$ cat src/rtl/counter_fifo_gen_if.sv
// Bus bundle for counter_fifo_gen: write/read requests and counter clear in,
// read data, live counter, occupancy counts and status flags out.
interface counter_fifo_gen_if #(
  parameter int DATA_WIDTH = 20,
  parameter int DEPTH      = 64
);
  localparam int CNT_WIDTH = $clog2(DEPTH) + 1;

  logic                  en;
  logic                  rd_en;
  logic                  clr_cnt;
  logic [DATA_WIDTH-1:0] Q;
  logic                  RDVALID;
  logic [DATA_WIDTH-1:0] CNT;
  logic                  FULL;
  logic                  EMPTY;
  logic                  AFULL;
  logic                  AEMPTY;
  logic                  OVERFLOW;
  logic                  UNDERFLOW;
  logic [CNT_WIDTH-1:0]  WRCNT;
  logic [CNT_WIDTH-1:0]  RDCNT;

  modport master (
    output en, rd_en, clr_cnt,
    input  Q, RDVALID, CNT, FULL, EMPTY, AFULL, AEMPTY,
           OVERFLOW, UNDERFLOW, WRCNT, RDCNT
  );

  modport slave (
    input  en, rd_en, clr_cnt,
    output Q, RDVALID, CNT, FULL, EMPTY, AFULL, AEMPTY,
           OVERFLOW, UNDERFLOW, WRCNT, RDCNT
  );
endinterface

$ cat src/rtl/counter_fifo_gen.sv
// Pattern source for bring-up: a stepping up-counter pushes its value into a
// single-clock FIFO with a registered read port and occupancy-derived flags.
module counter_fifo_gen #(
  parameter int          DATA_WIDTH    = 20,
  parameter int          DEPTH         = 64,
  parameter int unsigned STEP          = 1,
  parameter int          AFULL_TH      = DEPTH - 4,
  parameter int          AEMPTY_TH     = 4,
  parameter bit          STALL_ON_FULL = 1'b0
) (
  input logic               CLK,
  input logic               RESET,
  counter_fifo_gen_if.slave bus
);
  localparam int ADDR_W    = $clog2(DEPTH);
  localparam int CNT_WIDTH = ADDR_W + 1;

  localparam logic [CNT_WIDTH-1:0]  DEPTH_C  = CNT_WIDTH'(DEPTH);
  localparam logic [CNT_WIDTH-1:0]  AFULL_C  = CNT_WIDTH'(AFULL_TH);
  localparam logic [CNT_WIDTH-1:0]  AEMPTY_C = CNT_WIDTH'(AEMPTY_TH);
  localparam logic [DATA_WIDTH-1:0] STEP_C   = DATA_WIDTH'(STEP);

  logic [DATA_WIDTH-1:0] mem [DEPTH];
  logic [ADDR_W-1:0]     wr_ptr;
  logic [ADDR_W-1:0]     rd_ptr;
  logic [CNT_WIDTH-1:0]  occ;
  logic [DATA_WIDTH-1:0] cnt_q;
  logic [DATA_WIDTH-1:0] cnt_d;
  logic [DATA_WIDTH-1:0] q_q;
  logic                  rdvalid_q;
  logic                  ovf_q;
  logic                  udf_q;
  logic                  full;
  logic                  empty;
  logic                  wr_ok;
  logic                  rd_ok;

  // Flags come from the occupancy register, so pointer wrap never aliases
  // full with empty.
  assign full  = (occ == DEPTH_C);
  assign empty = (occ == '0);

  // A read frees a slot in the same cycle, so a full FIFO still accepts a
  // write alongside it; there is no fall-through on an empty FIFO.
  assign rd_ok = bus.rd_en & ~empty;
  assign wr_ok = bus.en & (~full | rd_ok);

  // NOTE: every variable driven here gets a default first; a missed branch
  // would otherwise infer a latch.
  always_comb begin
    cnt_d = cnt_q;
    if (bus.clr_cnt) begin
      cnt_d = '0;
    end else if (bus.en & (wr_ok | ~STALL_ON_FULL)) begin
      cnt_d = cnt_q + STEP_C;
    end
  end

  // NOTE: storage array has no reset; clearing pointers and occupancy is what
  // empties the FIFO, and leaving the array unreset lets it map onto RAM.
  always_ff @(posedge CLK) begin
    if (!RESET && wr_ok) begin
      mem[wr_ptr] <= cnt_q;
    end
  end

  // NOTE: state updates use non-blocking assignments so every register
  // samples pre-edge values regardless of statement order.
  always_ff @(posedge CLK) begin
    if (RESET) begin
      wr_ptr    <= '0;
      rd_ptr    <= '0;
      occ       <= '0;
      cnt_q     <= '0;
      q_q       <= '0;
      rdvalid_q <= 1'b0;
      ovf_q     <= 1'b0;
      udf_q     <= 1'b0;
    end else begin
      if (wr_ok) begin
        wr_ptr <= wr_ptr + ADDR_W'(1);
      end
      if (rd_ok) begin
        rd_ptr <= rd_ptr + ADDR_W'(1);
        q_q    <= mem[rd_ptr];
      end
      rdvalid_q <= rd_ok;
      ovf_q     <= bus.en & ~wr_ok;
      udf_q     <= bus.rd_en & ~rd_ok;
      cnt_q     <= cnt_d;
      unique case ({wr_ok, rd_ok})
        2'b10:   occ <= occ + CNT_WIDTH'(1);
        2'b01:   occ <= occ - CNT_WIDTH'(1);
        default: occ <= occ;
      endcase
    end
  end

  assign bus.Q         = q_q;
  assign bus.RDVALID   = rdvalid_q;
  assign bus.CNT       = cnt_q;
  assign bus.FULL      = full;
  assign bus.EMPTY     = empty;
  assign bus.AFULL     = (occ >= AFULL_C);
  assign bus.AEMPTY    = (occ <= AEMPTY_C);
  assign bus.OVERFLOW  = ovf_q;
  assign bus.UNDERFLOW = udf_q;
  assign bus.WRCNT     = occ;
  assign bus.RDCNT     = DEPTH_C - occ;
endmodule

$ cat src/flat_wrapper.sv
// flat-port wrapper written by rule: the top's interface ports become plain ports
module counter_fifo_gen_flat 
#(
  parameter int          DATA_WIDTH    = 20,
  parameter int          DEPTH         = 64,
  parameter int unsigned STEP          = 1,
  parameter int          AFULL_TH      = DEPTH - 4,
  parameter int          AEMPTY_TH     = 4,
  parameter bit          STALL_ON_FULL = 1'b0
)
  (CLK, RESET, bus_en, bus_rd_en, bus_clr_cnt, bus_Q, bus_RDVALID, bus_CNT, bus_FULL, bus_EMPTY, bus_AFULL, bus_AEMPTY, bus_OVERFLOW, bus_UNDERFLOW, bus_WRCNT, bus_RDCNT);
  counter_fifo_gen_if #(.DATA_WIDTH(DATA_WIDTH), .DEPTH(DEPTH)) bus_i ();
  input logic CLK;
  input logic RESET;
  input wire logic [$bits(bus_i.en)-1:0] bus_en;
  input wire logic [$bits(bus_i.rd_en)-1:0] bus_rd_en;
  input wire logic [$bits(bus_i.clr_cnt)-1:0] bus_clr_cnt;
  output wire logic [$bits(bus_i.Q)-1:0] bus_Q;
  output wire logic [$bits(bus_i.RDVALID)-1:0] bus_RDVALID;
  output wire logic [$bits(bus_i.CNT)-1:0] bus_CNT;
  output wire logic [$bits(bus_i.FULL)-1:0] bus_FULL;
  output wire logic [$bits(bus_i.EMPTY)-1:0] bus_EMPTY;
  output wire logic [$bits(bus_i.AFULL)-1:0] bus_AFULL;
  output wire logic [$bits(bus_i.AEMPTY)-1:0] bus_AEMPTY;
  output wire logic [$bits(bus_i.OVERFLOW)-1:0] bus_OVERFLOW;
  output wire logic [$bits(bus_i.UNDERFLOW)-1:0] bus_UNDERFLOW;
  output wire logic [$bits(bus_i.WRCNT)-1:0] bus_WRCNT;
  output wire logic [$bits(bus_i.RDCNT)-1:0] bus_RDCNT;
  assign bus_i.en = bus_en;
  assign bus_i.rd_en = bus_rd_en;
  assign bus_i.clr_cnt = bus_clr_cnt;
  assign bus_Q = bus_i.Q;
  assign bus_RDVALID = bus_i.RDVALID;
  assign bus_CNT = bus_i.CNT;
  assign bus_FULL = bus_i.FULL;
  assign bus_EMPTY = bus_i.EMPTY;
  assign bus_AFULL = bus_i.AFULL;
  assign bus_AEMPTY = bus_i.AEMPTY;
  assign bus_OVERFLOW = bus_i.OVERFLOW;
  assign bus_UNDERFLOW = bus_i.UNDERFLOW;
  assign bus_WRCNT = bus_i.WRCNT;
  assign bus_RDCNT = bus_i.RDCNT;
  counter_fifo_gen #(.DATA_WIDTH(DATA_WIDTH), .DEPTH(DEPTH), .STEP(STEP), .AFULL_TH(AFULL_TH), .AEMPTY_TH(AEMPTY_TH), .STALL_ON_FULL(STALL_ON_FULL)) u_core (.CLK(CLK), .RESET(RESET), .bus(bus_i));
endmodule
$ cat config.mk
export PLATFORM = ihp-sg13g2
export DESIGN_NAME = counter_fifo_gen_flat
export DESIGN_NICKNAME = d
export VERILOG_FILES = /design/src/rtl/counter_fifo_gen_if.sv /design/src/rtl/counter_fifo_gen.sv /design/src/flat_wrapper.sv
export SDC_FILE = /design/constraint.sdc
export NUM_CORES = 1
export LEC_CHECK = 0
export ABC_AREA = 0
export BUFFER_PORTS_ARGS = -buffer_cell sg13g2_buf_4
export CAP_MARGIN = 20
export CORE_UTILIZATION = 65
export CTS_CLUSTER_DIAMETER = 120
export DETAILED_ROUTE_END_ITERATION = 6
export PLACE_DENSITY = 0.86
export SYNTH_ARGS = -nofsm -noshare
export SYNTH_HDL_FRONTEND = slang
export SYNTH_SLANG_ARGS = --single-unit
$ cat constraint.sdc
create_clock -name CLK -period 3.2 [get_ports CLK]
set_input_delay 0 -clock CLK [delete_from_list [all_inputs] [get_ports CLK]]
set_output_delay 0 -clock CLK [all_outputs]
set_load 0.02 [all_outputs]
==> metrics.csv, run 1 <==
metric,value,unit
status,finished with violations,
violations,fanout limit,
first_iter_violations,3244,
critical_path.max_fanout,8,
grt_pass1_vias,42170,
final_layout_size_suffix_gt1_share,6.039,%
nNetsFinal,6254,
clock_skew_after_layout,0.01462,ns
chipHeight,455.8,µm
place.port_buffers,65,
worst_slew_pin_slew,0.7712,ns
core_region_area,0.1748,mm²
synth.largest_area_cell,sg13g2_dfrbpq_1,
worstSkewPairLatency,0.43,ns
cts_tree,built,
cp_common_cell,sg13g2_nand4_1,
grt_max_degree,17,
worst_slack,0.4448,ns
worst_ep_arrival_time,3.05,ns
placement.cell_area,0.1242,mm²
syn-cell-area,0.1151,mm²
regToRegStartpoint,u_core.bus.WRCNT[1],
worstHoldPathType,in -> reg,
total_clock_buffers_created_by_cts,218,
startpoint_type,flip-flop,
finalCritPeriodShare,86.10,%
drt-wirelength-per-cell,39.53,µm
gr-total-overflow,0,
post-cts-setup-buffers,0,
num_vias,41320,
finalSetupTns,0,ns
power.density_cell_area,316.7,mW/mm²
postSynthCellCount,4521,
pins_over_their_fanout_limit,1,
clkSlewWorstSetupHoldPaths,0.02,ns
insertedDiodeCount,0,
initial_core_utilization,65.84,%
synth.yosys.warnings,1,
grt_setup_unrepaired,no,
layout.cell_area.non_filler,0.1347,mm²
grt_antenna_before_repair,0,
cts_root_buf,sg13g2_buf_16,
fp.dieArea,0.2078,mm²
slowest_stage,sg13g2_nor2_1,
grt_pass1_wl,356.9,mm
synth_area_per_cell,25.46,µm²
die_w,455.8,µm
cp-startpoint,u_core.bus.WRCNT[1],
nWellTaps,0,
wl,247.4,mm
timing.hold.worst.start,bus_en,
share_of_synthesized_area_occupied_by_flip_flops_and_latches,57.12,%
synth_largest_type_area_fraction,57.12,%
worst-r2r-setup-slack,0.44,ns
synth_top_cells_by_area,"sg13g2_dfrbpq_1 57%, sg13g2_mux2_1 19%, sg13g2_mux4_1 8.9%",
timing.critical_path.to_type,flip-flop,
fillCellCount,5883,
route.detailed.drc,0,
fin_total_pwr,42640,µW
cp_cell_sequence,nor4_2 -> nand4_1 -> nand4_1 -> nor2_1 -> nand2_1 -> buf_1 -> mux2_1,
cts.htree.levels,5,
fmaxAchievable,0.3630,GHz
routabilityCongestion,0.5123,
timing.setup.critical_path_class,reg -> reg,
hold_viol_final,0,
setup_viol_count_final,0,
drt-vias-per-instance,6.602,
clockBufferDepth,4,
timing.final.max_slew_violations,0,
cpPeakStageDelay,0.67,ns
required,3.49,ns
yosys_register_bits,1342,
first_pass_iters,5,
clock_sink_count,1342,
yosys.cell_types.count,34,
std_cell_rows,110,
area_growth_syn_to_layout,16.98,%
maxCapViolations,0,
layout.core_utilization,77.02,%
power.static_leakage,3.596,µW
ios,66,
period_needed,2.755,ns
ant_nets,0,
detailed_place_hpwl,179.3,mm
post-place-ws,0.08701,ns
power.ir.vdd_worst,10780,µV
gr_util_all_layers,15.04,%
max-slew-margin-rel,69.24,%
## synthesized netlist by cell type (all sizes together)
master	n
a21o	5
a21oi	73
a221oi	27
a22oi	59
and2	42
and3	5
and4	1
buf	522
dfrbpq	1342
inv	25
mux2	1235
mux4	269
nand2	242
nand2b	124
nand3	46
nand3b	2
nand4	15
nor2	103
nor2b	19
nor3	18
nor4	8
o21ai	290
or2	3
or3	2
or4	1
tiehi	1
xnor2	19
xor2	23
## cells in the final DEF, fill, tap and decap left out, drive strengths merged
master          n
dfrbpq       1342
tiehi        1342
mux2         1235
buf           913
o21ai         290
mux4          269
nand2         242
nand2b        124
nor2          103
a21oi          73
a22oi          59
nand3          46
and2           42
a221oi         27
inv            26
xor2           23
xnor2          19
nor2b          19
nor3           18
nand4          15
nor4            8
and3            5
a21o            5
dlygate4sd3     5
or2             3
nand3b          2
or3             2
or4             1
and4            1
## worst paths after layout
| kind | to | cells after the start |
|---|---|---|
| worst max-delay path | u_core.mem[35][13] | 7 |
| worst min register to register | u_core.mem[53][6] | 2 |
| worst max register to register | u_core.mem[35][13] | 7 |
| worst min-delay path | u_core.bus.CNT[0] | 4 |
## cell type report
| cell class | count | area, µm² | share of cell area, % |
|---|---|---|---|
| Multi-Input combinational cell | 2631 | 42890 | 31.85 |
| Tie cell | 1342 | 9740 | 7.233 |
| Timing Repair Buffer | 689 | 5777 | 4.290 |
| Clock inverter | 1 | 5.443 | 0.004042 |
| Clock buffer | 229 | 10370 | 7.698 |
| Inverter | 25 | 137.9 | 0.1024 |
| Sequential cell | 1342 | 65740 | 48.82 |
## worst max-delay path, delay by kind of cell, from the launching register on
family        cells  cell delay, ns
flops             1            0.28
buf+inv           1            0.32
mux               1            0.20
simple gates      5            1.81
## flip-flops by register name, indices dropped and copies added (netlist names)
signal	count
u_core.wr_ptr	6
u_core.bus.WRCNT	7
u_core.bus.Q	20
u_core.bus.CNT	20
u_core.bus.OVERFLOW	1
u_core.bus.UNDERFLOW	1
u_core.bus.RDVALID	1
u_core.rd_ptr	6
u_core.mem	1280
## what timing repair did
| item | CTS | global route |
|---|---|---|
| hold buffers | 5 | 0 |
| setup endpoints to repair | 0 | 152 |
| endpoints found under the hold margin | 39 | 0 |
| gates resized for setup | 0 | 3 |
## power by group
group	switching [µW]	internal (µW)
clock	5200	10400
combinational	1830	2130
sequential	159	22900
## stage by stage
step	instances	hold WS (ns)
2_1_floorplan	5862	0.1522
3_3_place_gp	6024	0.2365
3_5_place_dp	6024	0.2376
4_1_cts	6259	0.1181
5_1_grt	6259	0.1403
6_report	6259	0.2284
## per-layer routing
metal | wire length (µm) | track usage (%) | up-vias
Metal2 | 122200 | 36.29 | 19730
Metal5 | 678 | 0 | -
Metal4 | 17070 | 1.446 | 68
Metal3 | 107500 | 23.69 | 1824
Metal1 | - | - | 19700
## kinds of logic after synthesis
kind of cell / synth area share [%]
mux: 28.37
other cells: 0.006305
buf+inv: 5.635
flops: 57.12
xor+xnor: 0.5297
simple gates: 4.526
compound gates: 3.813
Power figures use the tool's default switching activity.
==> inputs of run 2 (changes only) <==
==> constraint.sdc (replaced) <==
create_clock -name CLK -period 3.6 [get_ports CLK]
set_input_delay 0 -clock CLK [delete_from_list [all_inputs] [get_ports CLK]]
set_output_delay 0 -clock CLK [all_outputs]
set_load 0.02 [all_outputs]
==> run 2 against run 1 <==
The flow still finishes with violations (fanout limit). Sequential power fell by 11%. Global-route usage up 0.13 points. Count of clock-buffer cells in the layout down 4. Setup slack got worse by 0.10 ns. Core utilization down 0.27 points. Sequential share of layout area rose by 0.17 points. Cell area is 0.35% lower. Flip-flop and latch count did not move. Clock power is 12% lower. Die area unchanged. Largest cell class unchanged. Highest routed layer unchanged.
==> metrics.csv, run 2 (synthesized netlist as in run 1, its figures left out) <==
metric,value,unit
status,finished with violations,
violations,fanout limit,
nWellTaps,0,
grt_setup_unrepaired,no,
setup_viol_count_final,0,
timing.critical_path.to_type,flip-flop,
nNetsFinal,6238,
drt-vias-per-instance,6.706,
fmaxAchievable,0.3068,GHz
maxCapViolations,0,
pins_over_their_fanout_limit,2,
worst_slew_pin_slew,1.249,ns
die_w,455.8,µm
cts_tree,built,
hold_buffers,4,
power.static_leakage,3.611,µW
clkSlewWorstSetupHoldPaths,0.02,ns
fp.dieArea,0.2078,mm²
instances_no_fill,6243,
max-slew-margin-rel,50.19,%
cts_root_buf,sg13g2_buf_16,
multi_input_comb_area,0.04287,mm²
first_pass_iters,7,
num_vias,41870,
clockBufferDepth,4,
required,3.90,ns
power.density_cell_area,281.2,mW/mm²
worst_ep_arrival_time,3.55,ns
detailed_place_hpwl,181.4,mm
cts.htree.levels,5,
clock_sink_count,1342,
metal4_wirelength,16.88,mm
finalSetupTns,0,ns
grt_pass1_wl,360.9,mm
initial_core_utilization,65.84,%
drt-wirelength-per-cell,40.09,µm
total_clock_buffers_created_by_cts,217,
critical_path.max_fanout,8,
period_needed,3.259,ns
core_region_area,0.1748,mm²
timing.final.max_slew_violations,0,
mostFrequentLayoutCells,"1342 x sg13g2_dfrbpq_1, 1342 x sg13g2_tiehi, 1235 x sg13g2_mux2_1",
fillCellCount,5951,
clock_skew_after_layout,0.01716,ns
wl,250.3,mm
number_of_flip_flops_in_the_largest_register,1280,
grt_antenna_before_repair,0,
grt_max_degree,17,
std_cell_rows,110,
hold_slack,0.1260,ns
gr_util_all_layers,15.18,%
chipHeight,455.8,µm
area_growth_syn_to_layout,16.58,%
metal2Wirelength,124.4,mm
final_layout_size_suffix_gt1_share,5.176,%
routabilityCongestion,0.5181,
grt_pass1_vias,42350,
placed_cells,6010,
hold_viol_final,0,
place.port_buffers,65,
gr-total-overflow,0,
post-cts-setup-buffers,0,
dr_wl_metal3,108.2,mm
startpoint_type,flip-flop,
ios,66,
route.detailed.drc,0,
worstSkewPairLatency,0.42,ns
worstHoldPathType,in -> reg,
largest_register,u_core.mem,
timing.setup.critical_path_class,reg -> reg,
power.ir.vdd_worst,6930,µV
sequential_cell_area,0.06574,mm²
finalCritPeriodShare,90.53,%
cts_repair_resize_count,0,
first_iter_violations,3237,
ant_nets,0,
## run 2: changes by cell type in the layout (fill, tap and decap cells not counted), sizes merged
cell and delta:
antennanp +3, buf -18, dlygate4sd3 -1
## run 2: final timing paths
check / from / endpoint / slack, ns / cells after the start
min: bus_rd_en / u_core.bus.WRCNT[4] / 0.13 / 6
min reg2reg: u_core.mem[61][12] / u_core.mem[61][12] / 0.28 / 2
max: u_core.bus.WRCNT[1] / u_core.mem[25][2] / 0.34 / 7
max reg2reg: u_core.bus.WRCNT[1] / u_core.mem[25][2] / 0.34 / 7
## run 2: worst max-delay path, cell delays in order (launching register included)
cell and delay [ns]:
sg13g2_dfrbpq_1 0.29, sg13g2_nor4_2 0.12, sg13g2_nand4_1 0.14, sg13g2_nand4_1 0.25, sg13g2_nor3_1 1.01, sg13g2_nand2_1 0.82, sg13g2_buf_1 0.31, sg13g2_mux2_1 0.19
## run 2: report_power, final
part           total (µW)  switching [µW]  internal [µW]
clock               13700            4590           9090
combinational        3500            1620           1880
sequential          20500             154          20400
## run 2: area by class of cell
cell class                      instances  area share (%)
Sequential cell                      1342           48.99
Multi-Input combinational cell       2631           31.95
Clock buffer                          225           7.606
Tie cell                             1342           7.258
Timing Repair Buffer                  674           4.074
Inverter                               25          0.1028
Antenna cell                            3         0.01217
Clock inverter                          1        0.005409
## run 2: metrics by stage
step | power [µW] | instance area, µm² | worst slack [ns] | utilization (%)
detailed placement | 24110 | 123900 | 0.4543 | 70.86
finish | 37730 | 134200 | 0.3408 | 76.75
floorplan | 23220 | 124800 | 1.989 | -
global placement | 24080 | 123900 | 0.5690 | 70.86
CTS | 37570 | 134200 | 0.4078 | 76.74
global route | 38350 | 134200 | 0.2245 | 76.74
## run 2: metal layers
metal / vias up / GRT usage (%) / share of wire, %
Metal5: - / 0.09268 / 0.31
Metal3: 1937 / 23.75 / 43
Metal1: 19660 / - / -
Metal4: 57 / 1.406 / 6.7
Metal2: 20220 / 36.74 / 50
